`src/rtl/vga_pkg.sv`:
```
// Shared widths, screen geometry, display modes and colour constants for the
// VGA sprite path.
package vga_pkg;
  localparam int X_W      = 10;
  localparam int Y_W      = 10;
  localparam int SPR_XW   = 10;
  localparam int SPR_YW   = 9;
  localparam int H_ACTIVE = 640;
  localparam int V_ACTIVE = 480;

  typedef enum logic [1:0] {
    MODE_NORMAL = 2'd0,
    MODE_WIN    = 2'd1,
    MODE_LOSE   = 2'd2,
    MODE_BLANK  = 2'd3
  } mode_e;

  localparam logic [2:0] BLACK = 3'b000;
  localparam logic [2:0] RED   = 3'b100;
  localparam logic [2:0] GREEN = 3'b010;
  localparam logic [2:0] BLUE  = 3'b001;
endpackage

```
`src/rtl/sprite_hit.sv`:
```
// One sprite channel: frame-stable shadow copy of position/enable/colour and
// the window test of the current pixel against it.
module sprite_hit
  import vga_pkg::*;
#(
  parameter int SPR_W = 10,
  parameter int SPR_H = 10
) (
  input  logic              clk_i,
  input  logic              rst_ni,
  input  logic              load_i,
  input  logic [SPR_XW-1:0] x_i,
  input  logic [SPR_YW-1:0] y_i,
  input  logic              en_i,
  input  logic [2:0]        rgb_i,
  input  logic [X_W-1:0]    x_count_i,
  input  logic [Y_W-1:0]    y_count_i,
  output logic              hit_o,
  output logic [2:0]        rgb_o
);
  logic [SPR_XW-1:0] sx_q;
  logic [SPR_YW-1:0] sy_q;
  logic              en_q;
  logic [2:0]        rgb_q;

  always_ff @(posedge clk_i or negedge rst_ni) begin
    if (!rst_ni) begin
      sx_q  <= '0;
      sy_q  <= '0;
      en_q  <= 1'b0;
      rgb_q <= '0;
    end else if (load_i) begin
      sx_q  <= x_i;
      sy_q  <= y_i;
      en_q  <= en_i;
      rgb_q <= rgb_i;
    end
  end

  // 11-bit window bounds: sprites near the right/bottom edge clip instead of wrapping.
  logic [10:0] px, py, sx, sy, x_end, y_end;
  assign px    = 11'(x_count_i);
  assign py    = 11'(y_count_i);
  assign sx    = 11'(sx_q);
  assign sy    = 11'(sy_q);
  assign x_end = sx + 11'(SPR_W);
  assign y_end = sy + 11'(SPR_H);

  assign hit_o = en_q && (px >= sx) && (px < x_end) && (py >= sy) && (py < y_end);
  assign rgb_o = rgb_q;
endmodule

```
`src/rtl/sprite_compositor.sv`:
```
// N-channel sprite compositor: per-frame shadow load, priority colour resolve
// with border and mode overrides, two-stage pipeline and per-frame collision flags.
module sprite_compositor
  import vga_pkg::*;
#(
  parameter int NUM_SPR  = 4,
  parameter int SPR_W    = 10,
  parameter int SPR_H    = 10,
  parameter int BORDER_W = 11
) (
  input  logic                      master_clk,
  input  logic                      resetn,
  input  logic                      pix_en,
  input  logic [X_W-1:0]            x_count,
  input  logic [Y_W-1:0]            y_count,
  input  logic                      display_area,
  input  logic [NUM_SPR*SPR_XW-1:0] spr_x,
  input  logic [NUM_SPR*SPR_YW-1:0] spr_y,
  input  logic [NUM_SPR-1:0]        spr_en,
  input  logic [NUM_SPR*3-1:0]      spr_rgb,
  input  logic                      pos_valid,
  input  logic [1:0]                mode,
  output logic                      pos_taken,
  output logic                      frame_done,
  output logic [NUM_SPR-1:0]        hit,
  output logic [7:0]                VGA_R,
  output logic [7:0]                VGA_G,
  output logic [7:0]                VGA_B
);
  logic fs, load;
  assign fs   = pix_en && (x_count == '0) && (y_count == '0);
  assign load = fs && pos_valid;

  logic [NUM_SPR-1:0] hit_c;
  logic [2:0]         rgb_c [NUM_SPR];

  for (genvar g = 0; g < NUM_SPR; g++) begin : g_spr
    sprite_hit #(.SPR_W(SPR_W), .SPR_H(SPR_H)) u_hit (
      .clk_i     (master_clk),
      .rst_ni    (resetn),
      .load_i    (load),
      .x_i       (spr_x[g*SPR_XW +: SPR_XW]),
      .y_i       (spr_y[g*SPR_YW +: SPR_YW]),
      .en_i      (spr_en[g]),
      .rgb_i     (spr_rgb[g*3 +: 3]),
      .x_count_i (x_count),
      .y_count_i (y_count),
      .hit_o     (hit_c[g]),
      .rgb_o     (rgb_c[g])
    );
  end

  // Colour is captured alongside the hit bits so a shadow load never mixes
  // an old window with a new colour on the frame-start pixel.
  logic [2:0] sel_rgb_d;
  always_comb begin
    sel_rgb_d = BLACK;
    for (int i = NUM_SPR - 1; i >= 0; i--) begin
      if (hit_c[i]) sel_rgb_d = rgb_c[i];
    end
  end

  logic border_d;
  assign border_d = (int'(x_count) < BORDER_W) || (int'(x_count) >= H_ACTIVE - BORDER_W) ||
                    (int'(y_count) < BORDER_W) || (int'(y_count) >= V_ACTIVE - BORDER_W);

  logic [NUM_SPR-1:0] hit_s1_q;
  logic [2:0]         sel_rgb_s1_q;
  logic               border_s1_q, da_s1_q, fs_s1_q, pix_en_s1_q;
  mode_e              mode_s1_q;

  always_ff @(posedge master_clk or negedge resetn) begin
    if (!resetn) begin
      hit_s1_q     <= '0;
      sel_rgb_s1_q <= BLACK;
      border_s1_q  <= 1'b0;
      da_s1_q      <= 1'b0;
      fs_s1_q      <= 1'b0;
      pix_en_s1_q  <= 1'b0;
      mode_s1_q    <= MODE_NORMAL;
    end else begin
      hit_s1_q     <= hit_c;
      sel_rgb_s1_q <= sel_rgb_d;
      border_s1_q  <= border_d;
      da_s1_q      <= display_area;
      fs_s1_q      <= fs;
      pix_en_s1_q  <= pix_en;
      mode_s1_q    <= mode_e'(mode);
    end
  end

  logic [2:0] col_d, col_q;
  always_comb begin
    col_d = BLACK;
    case (mode_s1_q)
      MODE_BLANK: col_d = BLACK;
      MODE_WIN:   col_d = GREEN;
      MODE_LOSE:  col_d = RED;
      default: begin
        if (!da_s1_q)         col_d = BLACK;
        else if (|hit_s1_q)   col_d = sel_rgb_s1_q;
        else if (border_s1_q) col_d = BLUE;
        else                  col_d = BLACK;
      end
    endcase
  end

  logic [NUM_SPR-1:0] contrib, hit_acc_d, hit_acc_q, hit_d, hit_q;
  logic               pos_taken_q;

  assign contrib = (pix_en_s1_q && da_s1_q && ($countones(hit_s1_q) > 1)) ? hit_s1_q : '0;

  // At frame start the in-flight contribution still belongs to the closing frame.
  always_comb begin
    hit_acc_d = hit_acc_q | contrib;
    hit_d     = hit_q;
    if (fs) begin
      hit_d     = hit_acc_q | contrib;
      hit_acc_d = '0;
    end
  end

  always_ff @(posedge master_clk or negedge resetn) begin
    if (!resetn) begin
      col_q       <= BLACK;
      hit_acc_q   <= '0;
      hit_q       <= '0;
      pos_taken_q <= 1'b0;
    end else begin
      col_q       <= col_d;
      hit_acc_q   <= hit_acc_d;
      hit_q       <= hit_d;
      pos_taken_q <= load;
    end
  end

  assign pos_taken  = pos_taken_q;
  assign frame_done = fs_s1_q;
  assign hit        = hit_q;
  assign VGA_R      = {8{col_q[2]}};
  assign VGA_G      = {8{col_q[1]}};
  assign VGA_B      = {8{col_q[0]}};
endmodule

```
`config.mk`:
```
export PLATFORM = ihp-sg13g2
export DESIGN_NAME = sprite_compositor
export DESIGN_NICKNAME = d
export VERILOG_FILES = /design/src/rtl/vga_pkg.sv /design/src/rtl/sprite_hit.sv /design/src/rtl/sprite_compositor.sv
export SDC_FILE = /design/constraint.sdc
export NUM_CORES = 1
export LEC_CHECK = 0
export BUFFER_PORTS_ARGS = -buffer_cell sg13g2_buf_4
export CAP_MARGIN = 20
export CORE_MARGIN = 20
export CORE_UTILIZATION = 45
export DETAILED_ROUTE_END_ITERATION = 10
export GPL_ROUTABILITY_DRIVEN = 0
export PLACE_DENSITY = 0.72
export SETUP_SLACK_MARGIN = 0.05
export SYNTH_ARGS = -nofsm -noshare
export SYNTH_HDL_FRONTEND = slang
export SYNTH_SLANG_ARGS = --single-unit
```
`constraint.sdc`:
```
create_clock -name master_clk -period 3.3 [get_ports master_clk]
set_clock_uncertainty 0.15 [all_clocks]
set_input_delay 0 -clock master_clk [delete_from_list [all_inputs] [get_ports master_clk]]
set_output_delay 0 -clock master_clk [all_outputs]
set_load 0.1 [all_outputs]
```
==> results.md, run 1 <==
- Die Span Y: between 200 and 250 um
- Combinational group share of total power: 0.098
- Status: finished, violations left
- Synth top area cells: dfrbpq_1 35%, o21ai_1 7.7%, mux2_1 7.6%, nand2_1 4.9%, a221oi_1 3.7%
- Routed Antenna Nets: 0
- Vias in the first global route: 9012
- Worst rel slew slack: 0.7779
- #FFs+latches synth: 117
- Number of max-fanout violations in the final report: 1
- Reg2Reg Setup Slack: 0.47 ns
- RSZ-0062 raised after global routing: no
- Share of cells above drive strength 1: 0.1565
- Worst-path clk slew: 0.02 ns
- Initial antenna violation count: 0
- Worst IR Drop VDD: 4.793 mV
- Final period utilization: 0.9530
- Sequential fraction of the synthesis area: 0.3497
- Commonest non-fill, non-tap cell in the layout: dlygate4sd3_1
- Antenna cells: 0
- Commonest non-fill, non-tap cells in the layout: 158 x dlygate4sd3_1, 148 x buf_4, 139 x o21ai_1, 117 x dfrbpq_1, 111 x nand2_1
- Cell Rows: 49
- Total gr overflow: 0
- DP HPWL: ~29000 um
- Slew Viols, Final: 0
- Detailed Route Iter0 Violations: about 570
- Avg Synthesized Cell Area: 14.30 um^2
- CP Capture Type: flop
- Number of clock sinks: 117
- Critical Path Fanout Max: 7
- Clk pwr share: 0.469
- Leak Pwr: 1036 nW
- CTS tree: done
- YS warnings: 1
- Worst R2R Path Depth: 11
- Vias per cell: approximately 6.3
- Unique masters post-synth: 42
- DRC: 0
- Power per Cell Area: 198.1 nW/um^2
- Max-Cap Viols: 0
- R2R Path End: hit_s1_q[3]$_DFF_PN0_
- Die width: about 230 um
- Pint: 3.533 mW
- Largest net degree at the start of global routing: 17
- Top-area cell type share of the netlist area: 0.3497
- Fillers: around 1800
- PortBufs: approximately 150
- Min-delay src: spr_y[5]
- F_max: 318.0 MHz
- WP data arrival: 3.26 ns
- Layout Nets: between 1500 and 2000
- Sw Share: 0.1803
- H-tree depth: 5
- Synth area leader: dfrbpq_1
- Worst hold stages: 4
- Total power: ~4.3 mW
- Flop pwr share: 0.433
- Core Box Area: 35300 um^2
- Die footprint: 53290 um^2
- Clock Tree Buf Depth: 3
- Routed wire length: ~40000 um
- CP Launch Type: primary input
- Tmin final: around 3.1 ns
- Total I/O pin count: roughly 150
- WP data required: 3.41 ns
- Skew-Pair Late Insertion Delay: about 0.39 ns
- Cts bufs inserted: between 40 and 50
- First-pass GRT wire length: 59370 um
- Tot GR Track Use: 0.09321
- P&R area growth vs syn: 32.77%
- Setup_tns: 0 ns
- Mapped cell area: between 15000 and 20000 um^2
- Failing checks: fanout limit
- Hold Crit Endpoint: g_spr[0].u_hit.sy_q[5]$_DFFE_PN0P_
- Well-tap cell count: 0
- Setup-failing EPs final: 0
- Worst R2R Start: g_spr[3].u_hit.sx_q[2]$_DFFE_PN0P_
- Gate Count Post-Synth: around 1100
- Root Driver: buf_8
- Synth Net Count: around 1300
- Wire per inst: roughly 27 um
- Vias: about 9300
- Initial core utilization: 0.4643
- Hold Fails Final Rpt: 0
- Pre-Repair DR Iteration Count: 4
- Hold crit path type: primary input to flop
- Worst-margin pin slew: 0.5569 ns
- Critical path type: primary input to flop
- Psw: 0.7774 mW
[power by group through the flow]
stage / registers [mW] / logic [mW] / clock network [mW]
floorplan: 1.89 / 0.158 / 0
global placement: 1.88 / 0.301 / 0
detailed placement: 1.88 / 0.303 / 0
CTS: 1.87 / 0.391 / 2.03
global route: 1.87 / 0.448 / 2.12
finish: 1.87 / 0.421 / 2.02
[how the worst max path moves through the flow]
stage	slack, ns	endpoint	cells past startpoint	from
3_5_place_dp	0.96	sel_rgb_s1_q[0]$_DFF_PN0_	9	g_spr[0].u_hit.sy_q[2]$_DFFE_PN0P_
5_1_grt	0.03	g_spr[3].u_hit.sx_q[5]$_DFFE_PN0P_	15	pix_en
3_3_place_gp	1.03	sel_rgb_s1_q[2]$_DFF_PN0_	9	g_spr[0].u_hit.sy_q[2]$_DFFE_PN0P_
4_1_cts	0.27	g_spr[3].u_hit.sx_q[5]$_DFFE_PN0P_	15	pix_en
2_1_floorplan	1.48	sel_rgb_s1_q[0]$_DFF_PN0_	11	g_spr[0].u_hit.sy_q[5]$_DFFE_PN0P_
6_report	0.16	g_spr[3].u_hit.sx_q[5]$_DFFE_PN0P_	15	pix_en
[routing by layer]
metal   up-vias  GRT usage  wire [um]
Metal2     4336     0.2338      20770
Metal1     4689          -          -
Metal4        2   0.001383       1684
Metal3      291     0.1472      17170
Metal5        -          0         24
[sequential cells by signal (all words and copies together) (netlist names)]
signal	count
g_spr.u_hit.en_q	4
frame_done	1
g_spr.u_hit.sy_q	36
pos_taken	1
border_s1_q	1
g_spr.u_hit.rgb_o	12
mode_s1_q	2
hit_s1_q	4
g_spr.u_hit.sx_q	40
hit_acc_q	4
sel_rgb_s1_q	3
col_q	3
da_s1_q	1
hit	4
pix_en_s1_q	1
[per-stage QoR]
stage | cell area [um^2] | setup slack [ns] | hold slack, ns | cells | utilization
6_report | 21760 | 0.1550 | 0.03055 | 1470 | 0.6165
5_1_grt | 21760 | 0.03315 | 0.0005068 | 1470 | 0.6165
4_1_cts | 21240 | 0.2684 | 0.002503 | 1438 | 0.6017
3_5_place_dp | 17610 | 0.9583 | -0.05731 | 1252 | 0.4990
3_3_place_gp | 17610 | 1.035 | -0.05735 | 1252 | 0.4990
2_1_floorplan | 16390 | 1.485 | -0.1178 | 1146 | -
[logic make-up after synthesis]
family,synth area share
DFF,0.3497
AOI/OAI and AO/OA,0.1946
muxes,0.08004
buffers and inverters,0.1158
xor gates and xnor gates,0.02923
and+or+nand+nor,0.2306
[layout make-up]
type / instances / area [um^2] / share of cell area
sequential: 117 / 5732 / 0.2634
clock inverter: 11 / 59.88 / 0.002752
timing repair buffer: 396 / 5383 / 0.2474
clock buffer: 49 / 1504 / 0.06912
multi-input combinational: 840 / 8762 / 0.4027
inverter: 57 / 319.3 / 0.01468
[critical path: stages]
cell,delay (ns)
dlygate4sd3_1,0.37
buf_4,0.11
nand2b_1,0.09
nor4_1,0.16
dlygate4sd3_1,0.44
nand3_1,0.08
dlygate4sd3_1,0.40
nor3_1,0.17
and2_2,0.21
buf_1,0.16
buf_1,0.22
buf_1,0.21
nand2_1,0.12
o21ai_1,0.08
dlygate4sd3_1,0.43
[synth_stat cells, drive strengths merged]
library cell	n
and3	7
a22oi	27
nand3	39
nand3b	5
and4	7
nor2	76
mux2	72
or4	5
and2	18
a21o	26
inv	57
nand2b	46
dfrbpq	117
or2	12
xnor2	21
nor4	10
a21oi	72
nor3	33
xor2	12
nand2	112
or3	4
nand4	12
nor2b	43
a221oi	42
o21ai	139
buf	132
[timing repair]
item,in CTS,in global routing
resized for setup,0,1
hold buffers,126,32
setup endpoints to repair,0,1
setup buffers,0,0
endpoints found under the hold margin,123,39
(Power assumes the default switching activity.)
==> inputs of run 2 (changes only) <==
--- a/config.mk
+++ b/config.mk
@@ -11,8 +11,9 @@
 export CORE_UTILIZATION = 45
 export DETAILED_ROUTE_END_ITERATION = 10
 export GPL_ROUTABILITY_DRIVEN = 0
-export PLACE_DENSITY = 0.72
+export PLACE_DENSITY = 0.73
 export SETUP_SLACK_MARGIN = 0.05
+export SLEW_MARGIN = 5
 export SYNTH_ARGS = -nofsm -noshare
 export SYNTH_HDL_FRONTEND = slang
 export SYNTH_SLANG_ARGS = --single-unit
==> results.md, run 2 (synthesis gave the netlist of run 1 again) <==
- Cell Rows: 49
- Wire per inst: 26.52 um
- Vias: roughly 9100
- Die Span Y: 230.8 um
- CP Capture Type: flop
- Biggest register: g_spr.u_hit.sx_q
- Status: finished, violations left
- Tmin final: slightly below 3 ns
- WP data arrival: 3.05 ns
- Die footprint: ~53000 um^2
- Critical Path Fanout Max: 6
- Hold crit path type: primary input to flop
- Failing checks: fanout limit
- PortBufs: approximately 150
- Total I/O pin count: 149
- Initial core utilization: 0.4643
- Largest net degree at the start of global routing: 17
- H-tree depth: 5
- Vias in the first global route: just under 9000
- Worst path bufs/invs: 8
- DRC: 0
- Root Driver: buf_8
- Initial antenna violation count: 0
- Power per Cell Area: 203.0 nW/um^2
- Layout Nets: ~1500
- Setup_tns: 0 ns
- Number of clock sinks: about 120
- Fin cells: between 1000 and 1500
- Routed wire length: around 38000 um
- Hold_ws: 0.02141 ns
- Antenna cells: 0
- Cell mode on critical path: dlygate4sd3_1
- Family with the most delay on the worst path: buffers and inverters
- Total gr overflow: 0
- Vias per cell: between 6 and 7
- Skew-Pair Late Insertion Delay: 0.37 ns
- Final period utilization: 0.8918
- Min-delay src: spr_y[13]
- Clock Tree Buf Depth: 3
- Cts bufs inserted: between 40 and 50
- Commonest non-fill, non-tap cell in the layout: buf_4
- Worst-margin pin slew: 0.5569 ns
- Fillers: 1825
- CP Cell Sequence: dlygate4sd3_1, buf_4, inv_2, nand2_1, nor3_1, dlygate4sd3_1, nand2_1, dlygate4sd3_1, nor3_1, and2_1, buf_1, nand2_1, dlygate4sd3_1, o21ai_1, dlygate4sd3_1
- Tot GR Track Use: 0.09291
- Max-Cap Viols: 0
- Hold Fails Final Rpt: 0
- WP data required: approximately 3.4 ns
- CP Launch Type: primary input
- Number of max-fanout violations in the final report: 1
- Worst rel slew slack: 0.7779
- Worst-path clk slew: approximately 0.030 ns
- Setup-failing EPs final: 0
- Pre-Repair DR Iteration Count: 4
- Layout Utilization: 0.5993
- Commonest non-fill, non-tap cells in the layout: 148 x buf_4, 139 x o21ai_1, 121 x dlygate4sd3_1, 117 x dfrbpq_1, 111 x nand2_1
- Slew Viols, Final: 0
- Critical path type: primary input to flop
- Critical Path Source: x_count[8]
- RSZ-0062 raised after global routing: no
- CP max stage cell: dlygate4sd3_1
- P&R area growth vs syn: 29.06%
- DP Cell Count: ~1300
- First-pass GRT wire length: between 50000 and 60000 um
- Die width: roughly 230 um
- Max reg flops: 40
- Routed Antenna Nets: 0
- Core Box Area: roughly 35000 um^2
- DP HPWL: about 29000 um
- Worst IR Drop VDD: about 7.6 mV
- Leak Pwr: roughly 1100 nW
- Share of cells above drive strength 1: 0.1591
- Post_cts resized: 0
- CP max stage delay: between 0.4 and 0.5 ns
- Worst R2R Start: g_spr[0].u_hit.sy_q[3]$_DFFE_PN0P_
- F_max: 339.8 MHz
- Detailed Route Iter0 Violations: slightly below 600
- Well-tap cell count: 0
- CTS tree: done
## run 2: worst paths after layout
| kind | end | slack [ns] | depth (start not counted) |
|---|---|---|---|
| worst max register to register | hit_s1_q[0]$_DFF_PN0_ | 0.53 | 10 |
| worst min register to register | col_q[2]$_DFF_PN0_ | 0.12 | 1 |
| min in group asynchronous | g_spr[3].u_hit.sx_q[9]$_DFFE_PN0P_ | 0.32 | 3 |
| worst min-delay path | g_spr[1].u_hit.sy_q[4]$_DFFE_PN0P_ | 0.02 | 4 |
| max in group asynchronous | col_q[0]$_DFF_PN0_ | 1.95 | 6 |
| worst max-delay path | g_spr[0].u_hit.sx_q[7]$_DFFE_PN0P_ | 0.36 | 15 |
## run 2: worst register-to-register path, stage by stage, from the launching register on
cell and delay, ns:
dfrbpq_1 0.24, buf_1 0.15, a21o_1 0.17, nand3_1 0.19
o21ai_1 0.13, nand4_1 0.11, a221oi_1 0.12, nand3_1 0.10
dlygate4sd3_1 0.39, a221oi_1 0.36, dlygate4sd3_1 0.53
## run 2: cell type report
class | instances | area, um^2 | area share
repair buffers | 359 | 4777 | 0.2259
flip-flops and latches | 117 | 5732 | 0.2710
multi-input cells | 840 | 8760 | 0.4141
clock inverters | 11 | 59.88 | 0.002831
clock buffers | 49 | 1504 | 0.07111
inverters | 57 | 319.3 | 0.01510
## run 2: routing by layer
metal	vias up	routed length (um)	global-route usage	share of wire
Metal2	4196	19930	0.2316	0.52
Metal5	-	0	0	0
Metal1	4610	-	-	-
Metal4	0	1386	0.002360	0.036
Metal3	257	16690	0.1471	0.44
## run 2: report_power, final
| group | switching (mW) | internal (mW) |
|---|---|---|
| logic | 0.193 | 0.202 |
| registers | 0.00351 | 1.86 |
| clock network | 0.586 | 1.44 |
| total | 0.782 | 3.51 |
## run 2: per-stage QoR
step / total power, mW / cell area [um^2] / setup slack (ns)
2_1_floorplan: 2.046 / 16390 / 1.485
5_1_grt: 4.416 / 21150 / 0.1755
3_3_place_gp: 2.184 / 17610 / 1.102
4_1_cts: 4.300 / 21120 / 0.4182
3_5_place_dp: 2.187 / 17610 / 1.022
6_report: 4.294 / 21150 / 0.3570
## run 2: repair_timing
| item | in CTS | in global routing |
|---|---|---|
| setup buffers | 0 | 0 |
| endpoints found under the hold margin | 117 | 2 |
| hold buffers | 119 | 2 |
==> inputs of run 3 (changes only) <==
--- a/config.mk
+++ b/config.mk
@@ -12,6 +12,7 @@
 export DETAILED_ROUTE_END_ITERATION = 10
 export GPL_ROUTABILITY_DRIVEN = 0
 export PLACE_DENSITY = 0.73
+export RECOVER_POWER = 50
 export SETUP_SLACK_MARGIN = 0.05
 export SLEW_MARGIN = 5
 export SYNTH_ARGS = -nofsm -noshare
==> results.md, run 3 (synthesis gave the netlist of run 1 again) <==
- Core Box Area: 35300 um^2
- Setup_tns: 0 ns
- Max reg flops: 40
- Detailed Route Iter0 Violations: approximately 570
- Critical Path Fanout Max: 6
- Die footprint: about 53000 um^2
- P&R area growth vs syn: 27.69%
- DP HPWL: between 20000 and 30000 um
- Reg2Reg Setup Slack: 0.53 ns
- CP Launch Type: primary input
- Metal2 Use GR: 0.2316
- CTS tree: done
- Post_cts resized: 0
- Worst IR Drop VDD: between 4 and 5 mV
- Routed Antenna Nets: 0
- Max-Cap Viols: 0
- Skew-Pair Late Insertion Delay: 0.37 ns
- Die Span Y: between 200 and 250 um
- WP data required: roughly 3.4 ns
- Pre-Repair DR Iteration Count: 5
- Critical Path Source: x_count[8]
- Worst rel slew slack: 0.7777
- CTS Hold Buffers Added: between 100 and 150
- Well-tap cell count: 0
- Leak Pwr: 1066 nW
- Number of max-fanout violations in the final report: 1
- Failing checks: fanout limit
- Commonest non-fill, non-tap cells in the layout: 139 x o21ai_1, 121 x dlygate4sd3_1, 121 x buf_1, 117 x dfrbpq_1, 113 x buf_4
- Total I/O pin count: approximately 150
- Power per Cell Area: roughly 200 nW/um^2
- GRT Max-Usage Layer: Metal2
- Cts bufs inserted: slightly below 50
- CP Capture Type: flop
- Number of clock sinks: about 120
- Tmin final: between 2 and 3 ns
- Fin cells: around 1400
- Worst-margin pin slew: 0.5574 ns
- Setup-failing EPs final: 0
- PortBufs: between 100 and 150
- Hold Fails Final Rpt: 0
- Initial antenna violation count: 0
- Setup slack at placement: 1.022 ns
- Antenna cells: 0
- Wire per inst: between 20 and 30 um
- Commonest non-fill, non-tap cell in the layout: o21ai_1
- Worst-path clk slew: around 0.030 ns
- Share of cells above drive strength 1: 0.1347
- R2R Path End: hit_s1_q[0]$_DFF_PN0_
- RSZ-0062 raised after global routing: no
- Clock Tree Buf Depth: 3
- Vias in the first global route: a little under 9000
- Layout Nets: 1543
- Vias: a little over 9000
- Status: finished, violations left
- Cell Rows: 49
- Biggest register: g_spr.u_hit.sx_q
- Initial core utilization: 0.4643
- Worst R2R Path Depth: 10
- Total power: roughly 4.3 mW
- Final period utilization: 0.8902
- FF+latch area: between 5000 and 6000 um^2
- Largest net degree at the start of global routing: 17
- Hold crit path type: primary input to flop
- DP Cell Count: 1252
- GR Util Metal4: 0.002360
- First-pass GRT wire length: a little under 60000 um
- DRC: 0
- Area of the multi-input gates: roughly 9000 um^2
- CP endpoint: g_spr[0].u_hit.sx_q[7]$_DFFE_PN0P_
- Layout Utilization: 0.5929
- Root Driver: buf_8
- Critical path type: primary input to flop
- WP data arrival: just over 3 ns
- Routed wire length: roughly 38000 um
- H-tree depth: 5
- GR Layer Usage Metal3: 0.1471
- F_max: between 300 and 400 MHz
- Worst R2R Start: g_spr[0].u_hit.sy_q[3]$_DFFE_PN0P_
- Slew Viols, Final: 0
- Total gr overflow: 0
- Vias per cell: 6.318
- Die width: roughly 230 um
- Post-CTS setup buffers: 0
- Fillers: ~1900
- Tot GR Track Use: 0.09291
- Setup ws final: 0.3623 ns
==> run 3: metal layers <==
| layer | wire, um | share of wire |
|---|---|---|
| Metal2 | 19730 | 0.52 |
| Metal3 | 16640 | 0.44 |
| Metal5 | 33 | 0.00087 |
| Metal4 | 1555 | 0.041 |
==> run 3: critical path: stages <==
cell           delay, ns
dlygate4sd3_1       0.36
buf_4               0.10
inv_2               0.06
nand2_1             0.10
nor3_1              0.10
dlygate4sd3_1       0.40
nand2_1             0.05
dlygate4sd3_1       0.40
nor3_1              0.15
and2_1              0.24
buf_1               0.16
nand2_1             0.09
dlygate4sd3_1       0.41
o21ai_1             0.04
dlygate4sd3_1       0.38
==> run 3: per-stage QoR <==
step / hold slack, ns / instance area, um^2
after CTS: 0.0004288 / 21120
after global placement: -0.05678 / 17610
after global routing: 0.0009835 / 20930
final: 0.02178 / 20930
after detailed placement: -0.05789 / 17610
after floorplan: -0.1178 / 16390
==> run 3: final cells by class <==
cell class              instances  area share
multi-input cells             840      0.4186
inverters                      57     0.01526
flip-flops and latches        117      0.2739
clock buffers                  49     0.07187
repair buffers                359      0.2175
clock inverters                11    0.002861
==> run 3: power breakdown <==
group	switching (mW)	internal [mW]	total (mW)
registers	0.00278	1.86	1.87
clock network	0.585	1.44	2.03
logic	0.192	0.192	0.385
==> run 3: worst min path at each step <==
stage	slack (ns)	cells after the start	startpoint	end
after global placement	-0.06	1	mode[0]	mode_s1_q[0]$_DFF_PN0_
after global routing	0.001	4	spr_x[21]	g_spr[2].u_hit.sx_q[1]$_DFFE_PN0P_
after detailed placement	-0.06	1	mode[0]	mode_s1_q[0]$_DFF_PN0_
after floorplan	-0.12	0	display_area	da_s1_q$_DFF_PN0_
after CTS	0.0004	4	spr_x[27]	g_spr[2].u_hit.sx_q[7]$_DFFE_PN0P_
final	0.02	4	spr_x[21]	g_spr[2].u_hit.sx_q[1]$_DFFE_PN0P_
